### src/rtl/iddr_pkg.sv
// iddr_pkg: edge-mode encodings and parameter checks shared by the DDR capture blocks
package iddr_pkg;
  localparam logic [1:0] MODE_OPP  = 2'd0;
  localparam logic [1:0] MODE_SAME = 2'd1;
  localparam logic [1:0] MODE_PIPE = 2'd2;
  // unknown mode strings fall back to the pipelined mode
  function automatic logic [1:0] mode_enc(input string s);
    return s == "OPPOSITE_EDGE" ? MODE_OPP : s == "SAME_EDGE" ? MODE_SAME : MODE_PIPE;
  endfunction
  function automatic logic ratio_ok(input int r);
    return r >= 2 && r <= 8 && r % 2 == 0;
  endfunction
endpackage

### src/rtl/iddr_lane.sv
// iddr_lane: one lane's rise/fall capture, negedge-to-posedge retiming and Q1/Q2 mode mux
module iddr_lane
  import iddr_pkg::*;
#(
  parameter logic [1:0] MODE    = MODE_PIPE,
  parameter logic       INIT_Q1 = 1'b0,
  parameter logic       INIT_Q2 = 1'b0
) (
  input  logic clk,
  input  logic rst,
  input  logic ce_i,
  input  logic d_i,
  output logic q1_o,
  output logic q2_o,
  output logic rise_o,
  output logic fall_o
);
  logic rise_q, rise_dly_q, fall_q, fall_ret_q;
  // falling-edge sample, also cleared on the falling edge while reset is held
  always_ff @(negedge clk)
    if (rst) fall_q <= INIT_Q2;
    else if (ce_i) fall_q <= d_i;
  // rising-edge sample, its one-cycle delay, and the fall sample moved onto the rising edge
  always_ff @(posedge clk)
    if (rst) begin
      rise_q     <= INIT_Q1;
      rise_dly_q <= INIT_Q1;
      fall_ret_q <= INIT_Q2;
    end else if (ce_i) begin
      rise_q     <= d_i;
      rise_dly_q <= rise_q;
      fall_ret_q <= fall_q;
    end
  // edge-mode select; the pipelined mode pairs the delayed rise with the retimed fall
  always_comb begin
    q1_o = MODE == MODE_PIPE ? rise_dly_q : rise_q;
    q2_o = MODE == MODE_OPP ? fall_q : fall_ret_q;
  end
  // the delayed rise and retimed fall form the (r_n, f_n) pair seen two edges later
  assign rise_o = rise_dly_q;
  assign fall_o = fall_ret_q;
endmodule

### src/rtl/iddr_deser.sv
// iddr_deser: multi-lane input DDR capture with a shared word deserializer and bitslip
module iddr_deser
  import iddr_pkg::*;
#(
  parameter int    WIDTH        = 1,
  parameter int    RATIO        = 4,
  parameter string DDR_CLK_EDGE = "SAME_EDGE_PIPELINED",
  parameter logic  INIT_Q1      = 1'b0,
  parameter logic  INIT_Q2      = 1'b0
) (
  input  logic                   C,
  input  logic                   R,
  input  logic                   CE,
  input  logic [WIDTH-1:0]       D,
  input  logic                   BITSLIP,
  output logic [WIDTH-1:0]       Q1,
  output logic [WIDTH-1:0]       Q2,
  output logic [WIDTH*RATIO-1:0] DOUT,
  output logic                   DVALID
);
  localparam logic [1:0] MODE = mode_enc(DDR_CLK_EDGE);
  localparam logic [1:0] LAST = 2'(RATIO / 2 - 1);
  if (!ratio_ok(RATIO)) begin : g_bad_ratio
    $error("iddr_deser: RATIO must be even and within 2..8");
  end
  logic [WIDTH-1:0] rise, fall;
  logic [WIDTH-1:0][RATIO:0] hist_q, hist_d;
  logic [WIDTH*RATIO-1:0] word, dout_q;
  logic [1:0] cnt_q, cnt_d, v_q;
  logic off_q, pend_q, rdy_q, dvalid_q;
  logic shift, slip, hold, done;
  for (genvar l = 0; l < WIDTH; l++) begin : g_lane
    iddr_lane #(.MODE(MODE), .INIT_Q1(INIT_Q1), .INIT_Q2(INIT_Q2)) u_lane (
      .clk(C), .rst(R), .ce_i(CE), .d_i(D[l]),
      .q1_o(Q1[l]), .q2_o(Q2[l]), .rise_o(rise[l]), .fall_o(fall[l])
    );
  end
  // pair shifting, slip-adjusted pair counting and word extraction at the current offset
  always_comb begin
    shift  = v_q[1];
    slip   = BITSLIP && !pend_q;
    hold   = slip && !off_q;
    done   = shift && !hold && cnt_q == LAST;
    cnt_d  = shift && !hold ? (done ? 2'd0 : cnt_q + 2'd1) : cnt_q;
    hist_d = hist_q;
    word   = '0;
    for (int l = 0; l < WIDTH; l++) begin
      hist_d[l] = shift ? {hist_q[l][RATIO-2:0], rise[l], fall[l]} : hist_q[l];
      word[l*RATIO +: RATIO] = off_q ? hist_q[l][RATIO:1] : hist_q[l][RATIO-1:0];
    end
  end
  // shared deserializer state; v_q marks when the capture pipeline carries post-reset pairs
  always_ff @(posedge C)
    if (R) begin
      cnt_q    <= '0;
      v_q      <= '0;
      off_q    <= 1'b0;
      pend_q   <= 1'b0;
      rdy_q    <= 1'b0;
      hist_q   <= '0;
      dout_q   <= '0;
      dvalid_q <= 1'b0;
    end else if (CE) begin
      cnt_q    <= cnt_d;
      v_q      <= {v_q[0], 1'b1};
      off_q    <= off_q ^ slip;
      pend_q   <= slip;
      rdy_q    <= done;
      hist_q   <= hist_d;
      dvalid_q <= rdy_q;
      if (rdy_q) dout_q <= word;
    end else dvalid_q <= 1'b0;
  assign DOUT   = dout_q;
  assign DVALID = dvalid_q;
endmodule
### config.mk
export PLATFORM = asap7
export DESIGN_NAME = iddr_deser
export DESIGN_NICKNAME = d
export VERILOG_FILES = /design/src/rtl/iddr_pkg.sv /design/src/rtl/iddr_lane.sv /design/src/rtl/iddr_deser.sv
export SDC_FILE = /design/constraint.sdc
export NUM_CORES = 1
export LEC_CHECK = 0
export BUFFER_PORTS_ARGS = -buffer_cell BUFx2_ASAP7_75t_R
export CORE_AREA = 1 1 7 7.2
export CORNER = TC
export CTS_CLUSTER_SIZE = 28
export DETAILED_ROUTE_END_ITERATION = 16
export DIE_AREA = 0 0 8 8.2
export HOLD_SLACK_MARGIN = 10.0
export SLEW_MARGIN = 0
export SYNTH_ARGS = -nofsm -noshare
export SYNTH_HDL_FRONTEND = slang
export SYNTH_HIERARCHICAL = 1
export SYNTH_MINIMUM_KEEP_SIZE = 0
export SYNTH_SLANG_ARGS = --single-unit
### constraint.sdc
# times in ps, capacitances in fF
create_clock -name C -period 440 [get_ports C]
set_clock_uncertainty 15 [all_clocks]
set_input_delay 66 -clock C [delete_from_list [all_inputs] [get_ports C]]
set_output_delay 66 -clock C [all_outputs]
set_load 2 [all_outputs]
==> results of run 1 <==
==> flip-flops by register name (all words and copies together), names as in the netlist, 2 cells and up <==
register / count
cnt_q: 2
hist_q: 5
DOUT: 4
v_q: 2
==> metal layers <==
metal / vias to the layer above / global-route usage [%]
M4: 8 / 1.229
M6: 0 / 0
M1: 344 / -
M2: 418 / 8.681
M5: 0 / 2.247
M7: - / 0
M3: 23 / 7.038
==> power by group <==
| group | switching, uW | internal [uW] |
|---|---|---|
| combinational | 6.74 | 7.03 |
| sequential | 2.37 | 58.8 |
| clock | 17.4 | 16.6 |
==> worst min path at each step <==
stage | to | slack [ps] | startpoint
2_1_floorplan | v_q[0]$_SDFFE_PP0P_ | 36 | v_q[0]$_SDFFE_PP0P_
3_3_place_gp | v_q[0]$_SDFFE_PP0P_ | 38 | v_q[0]$_SDFFE_PP0P_
3_5_place_dp | v_q[0]$_SDFFE_PP0P_ | 39 | v_q[0]$_SDFFE_PP0P_
4_1_cts | g_lane[0].u_lane/rise_q$_SDFFE_PP0P_ | 29 | D
5_1_grt | g_lane[0].u_lane/rise_q$_SDFFE_PP0P_ | 28 | D
6_report | g_lane[0].u_lane/rise_q$_SDFFE_PP0P_ | 29 | D
==> per-stage QoR <==
stage	std cells	hold slack (ps)	total power [uW]	util (%)
2_1_floorplan	97	36.47	76.35	-
4_1_cts	152	28.97	109.5	44.26
3_3_place_gp	148	38.35	77.40	43.06
3_5_place_dp	148	38.90	77.57	43.06
5_1_grt	152	28.00	112.2	44.26
6_report	152	28.75	109.0	44.26
==> layout make-up <==
cell class	instances	area share, %
Multi-Input combinational cell	55	39.40
Timing Repair Buffer	13	6.256
Inverter	15	4.202
Clock buffer	4	2.708
Tap cell	44	8.217
Sequential cell	21	39.22
==> placed cells by master, fill, tap and decap left out, types with 3 or more instances in the layout <==
| cell type | n |
|---|---|
| AO21x1 | 4 |
| OA21x2 | 5 |
| DFFHQNx1 | 20 |
| AOI211x1 | 7 |
| NAND2x1 | 6 |
| BUFx2 | 14 |
| AOI21x1 | 3 |
| AND2x2 | 6 |
| OA211x2 | 5 |
| OAI21x1 | 3 |
| AND3x1 | 6 |
| INVx1 | 15 |
==> synth_stat cells <==
cell type	number	share of area [%]
AND2x2	6	3.9
BUFx2	2	1.1
AO21x1	4	2.6
OA21x2	5	3.8
BUFx4f	1	0.86
XNOR2x2	1	1.2
OA211x2	5	4.3
BUFx6f	2	2.1
NAND2x1	6	3.9
AOI211x1	7	9.0
AND3x1	6	3.9
DFFLQNx1	1	2.1
NAND3x1	1	1.2
AND3x2	2	1.5
OR2x2	2	1.3
OR3x1	1	0.64
BUFx3	1	0.64
AO31x2	1	1.7
DFFHQNx1	20	43
NOR2x1	1	0.64
OAI21x1	3	2.6
INVx1	15	4.8
OR4x1	1	0.75
AOI21x1	3	2.6
==> critical path, delay by kind of cell, from the launching register on <==
| family | cells | cell delay, ps |
|---|---|---|
| flops | 1 | 67 |
| compound gates | 1 | 27 |
| simple gates | 1 | 17 |
==> cell families after synthesis <==
family	Yosys count
AND/OR/NAND/NOR	26
XOR/XNOR	1
buffers and inverters	21
AO/OA/AOI/OAI	28
flip-flops	21
==> impl_metrics.env, run 1 <==
export IMPL_vias=793
export IMPL_drive_above_1_share_pct=36.11
export IMPL_start_kind="flip-flop"
export IMPL_clockBufferDepth=2
export IMPL_track_usage_pct=3.888
export IMPL_core_area_um2=35.28
export IMPL_path_max_fanout=2
export IMPL_synth_comb_area_leader="compound AO/OA/AOI/OAI gates"
export IMPL_ys_warn_count=33
export IMPL_r2r_start="g_lane[0].u_lane/fall_q$_SDFFE_NP0P_"
export IMPL_ant_nets=0
export IMPL_ir_drop_v=0.001478
export IMPL_design_area_um2=15.62
export IMPL_wl_m3_um=86
export IMPL_reg2reg_depth=2
export IMPL_dieWidth_um=8
export IMPL_root_buffer="BUFx2"
export IMPL_power_leakage_uw=0.01260
export IMPL_dr_pass1_iters=2
export IMPL_yosysSeqAreaShare_pct=45.11
export IMPL_grt_start_max_net_pins=13
export IMPL_worstReg2RegEnd="g_lane[0].u_lane/fall_o$_SDFFE_PP0P_"
export IMPL_rsz0062_at_grt="no"
export IMPL_synth_fa_ha_area_share_pct=0
export IMPL_drc=0
export IMPL_nNetsFinal=114
export IMPL_grt_pass1_vias=765
export IMPL_synth_compound_area_share_pct=26.53
export IMPL_yosys_area_share_xor_xnor_pct=1.182
export IMPL_area_growth_syn_to_layout_pct=15.04
export IMPL_powerDensity_nw_per_um2=6979
export IMPL_tightestPinTransition_ps=70.83
export IMPL_max_cap_viol_count=0
export IMPL_placed_area_um2=15.19
export IMPL_cts_resized=0
export IMPL_nFillCells=188
export IMPL_wl_m4_um=8
export IMPL_grt_ovfl_total=0
export IMPL_grt_pass1_wl_um=322
export IMPL_slew_headroom_pct=77.86
export IMPL_crit_arrival_ps=378
export IMPL_regArea_um2=6.124
export IMPL_synth_nets=102
export IMPL_setup_viol=0
export IMPL_initial_utilization_pct=38.47
export IMPL_r2r_slack_ps=84
export IMPL_slowest_delay_ps=67
export IMPL_diodes=0
export IMPL_die_h_um=8.200
export IMPL_rows=22
export IMPL_yosys_register_bits=21
export IMPL_io_buffers=11
export IMPL_top_layer_used="M5"
export IMPL_cp_slowest_cell="DFFLQNx1"
export IMPL_m2_length_um=82
export IMPL_crit_start="g_lane[0].u_lane/fall_q$_SDFFE_NP0P_"
export IMPL_numCtsBuffers=3
export IMPL_postCtsHoldBufs=0
export IMPL_htreeDepth=1
export IMPL_end_kind="flip-flop"
export IMPL_die_area_um2=65.60
export IMPL_syn_inst=97
export IMPL_report_final_slew_viol_count=0
export IMPL_tritoncts="built"
export IMPL_viasPerCell=5.217
export IMPL_finalHoldViolations=0
export IMPL_avgSynthCellArea_um2=0.1399
export IMPL_min_path_type="input pin to flip-flop"
export IMPL_min_path_cells=3
export IMPL_insertion_delay_ps=47
export IMPL_avgRoutedWirePerCell_um=1.211
export IMPL_yosysUniqueCellTypes=24
export IMPL_place_hpwl_um=144.8
export IMPL_critPathCapture="g_lane[0].u_lane/fall_o$_SDFFE_PP0P_"
export IMPL_clkTransAtPathRegs_ps=36
export IMPL_io_pins=12
export IMPL_drtIter0Drc=18
export IMPL_drt_total_wl_um=184
export IMPL_worst_slack_ps=83.57
export IMPL_crit_chain="NAND2x1, OA211x2"
export IMPL_setup_tns_final_ps=0
export IMPL_multi_input_area_um2=6.153
export IMPL_clock_sinks=21
export IMPL_synth_area_um2=13.57
export IMPL_cp_required_ps=462
export IMPL_crit_type="flip-flop to flip-flop"
export IMPL_pre_cts_slack_ps=57.35
export IMPL_synth_simple_gate_area_share_pct=17.62
export IMPL_outcome="finished, final reports clean"
export IMPL_cts_setup_buffers=0
export IMPL_gp_congestion=0.4672
Note: power is estimated with default switching activity, not from simulation.
==> inputs of run 2 (changes only) <==
--- a/config.mk
+++ b/config.mk
@@ -5,12 +5,13 @@
 export SDC_FILE = /design/constraint.sdc
 export NUM_CORES = 1
 export LEC_CHECK = 0
+export ABC_AREA = 1
 export BUFFER_PORTS_ARGS = -buffer_cell BUFx2_ASAP7_75t_R
-export CORE_AREA = 1 1 7 7.2
+export CORE_AREA = 1 1 7.1 7.3
 export CORNER = TC
 export CTS_CLUSTER_SIZE = 28
 export DETAILED_ROUTE_END_ITERATION = 16
-export DIE_AREA = 0 0 8 8.2
+export DIE_AREA = 0 0 8.1 8.3
 export HOLD_SLACK_MARGIN = 10.0
 export SLEW_MARGIN = 0
 export SYNTH_ARGS = -nofsm -noshare
==> constraint.sdc (replaced) <==
# times in ps, capacitances in fF
create_clock -name C -period 311 [get_ports C]
set_clock_uncertainty 15 [all_clocks]
set_input_delay 46.65 -clock C [delete_from_list [all_inputs] [get_ports C]]
set_output_delay 46.65 -clock C [all_outputs]
set_load 2 [all_outputs]
==> run 2 against run 1 <==
  * Die area grew 2.5%
  * Critical path depth is the same
  * Hold slack lost 13 ps
  * First-iteration DRC count shrank 56%
==> impl_metrics.env, run 2 <==
export IMPL_outcome="finished, final reports clean"
export IMPL_p_sw_uw=37.36
export IMPL_io_buffers=11
export IMPL_dr_pass1_iters=2
export IMPL_yosys_register_bits=21
export IMPL_die_h_um=8.300
export IMPL_setup_viol=0
export IMPL_initial_utilization_pct=37.46
export IMPL_max_cap_viol_count=0
export IMPL_rsz0062_at_grt="no"
export IMPL_ys_warn_count=33
export IMPL_numCtsBuffers=3
export IMPL_syn_inst=110
export IMPL_synth_area_um2=14.07
export IMPL_ir_drop_v=0.002097
export IMPL_critPathBufInv=0
export IMPL_slowest_delay_ps=63
export IMPL_gp_congestion=0.4586
export IMPL_clkTransAtPathRegs_ps=35
export IMPL_place_hpwl_um=145.2
export IMPL_final_cell_mix="DFFHQNx1, INVx1, OA21x2"
export IMPL_final_common_cell="DFFHQNx1"
export IMPL_clockBufferDepth=2
export IMPL_crit_arrival_ps=303
export IMPL_track_usage_pct=3.951
export IMPL_core_area_um2=37.56
export IMPL_whs_ps=16.12
export IMPL_grt_start_max_net_pins=12
export IMPL_dieWidth_um=8.100
export IMPL_crit_type="flip-flop to flip-flop"
export IMPL_synth_top_area_share_pct=41.45
export IMPL_avgSynthCellArea_um2=0.1279
export IMPL_path_max_fanout=2
export IMPL_crit_chain="AND2x2, NOR2x2"
export IMPL_comb_power_share_pct=13.9
export IMPL_async_flop_share_pct=0
export IMPL_insertion_delay_ps=47
export IMPL_postCtsHoldBufs=1
export IMPL_slew_headroom_pct=83.95
export IMPL_area_growth_syn_to_layout_pct=16.37
export IMPL_setup_tns_final_ps=0
export IMPL_switching_share_pct=26.31
export IMPL_synth_largest_area_cell="DFFHQNx1"
export IMPL_htreeDepth=1
export IMPL_avgRoutedWirePerCell_um=1.082
export IMPL_p_int_uw=104.6
export IMPL_final_cells=170
export IMPL_largest_reg_flops=5
export IMPL_yosysSeqAreaShare_pct=43.52
export IMPL_dp_cells=165
export IMPL_rows=23
export IMPL_largest_register="hist_q"
export IMPL_powerDensity_nw_per_um2=8671
export IMPL_yosys_top_cells_area="DFFHQNx1, OA21x2, AOI21x1"
export IMPL_cts_setup_buffers=0
export IMPL_cts_resized=0
export IMPL_finalHoldViolations=0
export IMPL_synth_flop_cell="DFFHQNx1"
export IMPL_grt_ovfl_total=0
export IMPL_vias=828
export IMPL_power_leakage_uw=0.01421
export IMPL_p_clk_share_pct=25.7
export IMPL_nNetsFinal=130
export IMPL_drtIter0Drc=8
export IMPL_clock_sinks=21
export IMPL_synth_nets=115
export IMPL_io_pins=12
export IMPL_start_kind="flip-flop"
export IMPL_drt_total_wl_um=184
export IMPL_ant_nets=0
export IMPL_cp_slowest_cell="DFFLQNx1"
export IMPL_tightestPinTransition_ps=51.36
export IMPL_grt_pass1_wl_um=337
export IMPL_cp_required_ps=334
export IMPL_synth_most_common_cell="DFFHQNx1"
export IMPL_report_final_slew_viol_count=0
export IMPL_root_buffer="BUFx2"
export IMPL_drc=0
export IMPL_grt_pass1_vias=843
export IMPL_yosys_top_cells_count="DFFHQNx1, INVx1, OA21x2"
export IMPL_seq_power_share_pct=60.3
export IMPL_drive_above_1_share_pct=41.94
export IMPL_die_area_um2=67.23
export IMPL_end_kind="flip-flop"
export IMPL_viasPerCell=4.871
export IMPL_tritoncts="built"
export IMPL_yosysUniqueCellTypes=21
export IMPL_min_path_type="input pin to flip-flop"
export IMPL_diodes=0
export IMPL_finalPower_uw=142.0
export IMPL_cp_top_family="flip-flops"
-- run 2: changes by cell type in the layout (fill, tap and decap cells not counted), sizes merged, moves of 4 or more --
cell,before,now
OA211,5,0
AOI21,3,8
OA21,5,17
AOI211,7,1
AND3,8,0
AO21,4,8
NOR2,1,10
INV,15,24
-- run 2: cells by family (layout without fill, tap and decap cells) --
logic type / count (synthesis) / count (layout) / share of synthesized area (%)
compound gates: 37 / 37 / 27.67
simple gates: 24 / 24 / 17.31
buf+inv: 28 / 42 / 11.50
flops: 21 / 21 / 43.52
-- run 2: metrics by stage --
stage | util (%) | cell area (um^2) | setup slack, ps
final | 43.59 | 16.37 | 30.76
after global routing | 43.59 | 16.37 | 28.01
after CTS | 43.59 | 16.37 | 30.32
after detailed placement | 42.62 | 16.01 | 13.30
after global placement | 42.62 | 16.01 | 15.16
after floorplan | - | 14.07 | 31.17
-- run 2: per-layer routing --
layer | up-vias | GRT usage (%) | share of wire [%] | wire (um)
M7 | - | 0 | 0 | 0
M3 | 23 | 7.544 | 48 | 88
M4 | 7 | 1.829 | 8.2 | 15
M1 | 368 | - | - | -
M2 | 430 | 7.844 | 39 | 71
M6 | 0 | 0 | 0 | 0
M5 | 0 | 2.300 | 4.9 | 9
-- run 2: final timing paths --
kind                                                            from                                    to  slack, ps  depth (start not counted)
worst max register to register  g_lane[0].u_lane/fall_q$_SDFFE_NP0P_  g_lane[0].u_lane/fall_o$_SDFFE_PP0P_         31                          2
worst min register to register                   v_q[0]$_SDFFE_PP0P_                   v_q[1]$_SDFFE_PP0P_         38                          1
worst min-delay path                                              CE  g_lane[0].u_lane/fall_o$_SDFFE_PP0P_         16                          3
worst max-delay path            g_lane[0].u_lane/fall_q$_SDFFE_NP0P_  g_lane[0].u_lane/fall_o$_SDFFE_PP0P_         31                          2
-- run 2: tightest hold or removal path: stages --
cell and delay [ps]:
BUFx2 24, OAI21x1 18, NOR2x2 8
-- run 2: final cells by class --
cell class / count / area, um^2
well taps: 46 / 1.341
flip-flops and latches: 21 / 6.124
repair buffers: 14 / 1.050
inverters: 24 / 1.239
fillers: 215 / 21.18
multi-input cells: 61 / 6.328
clock buffers: 4 / 0.2916
-- run 2: power groups by stage --
| stage | clock (uW) | combinational (uW) | sequential, uW |
|---|---|---|---|
| after global placement | 0 | 19.7 | 89.2 |
| after detailed placement | 0 | 19.7 | 89.3 |
| after global routing | 40.4 | 21.0 | 85.8 |
| final | 36.5 | 19.8 | 85.7 |
| after floorplan | 0 | 16.9 | 89.0 |
| after CTS | 37.8 | 20.0 | 85.7 |
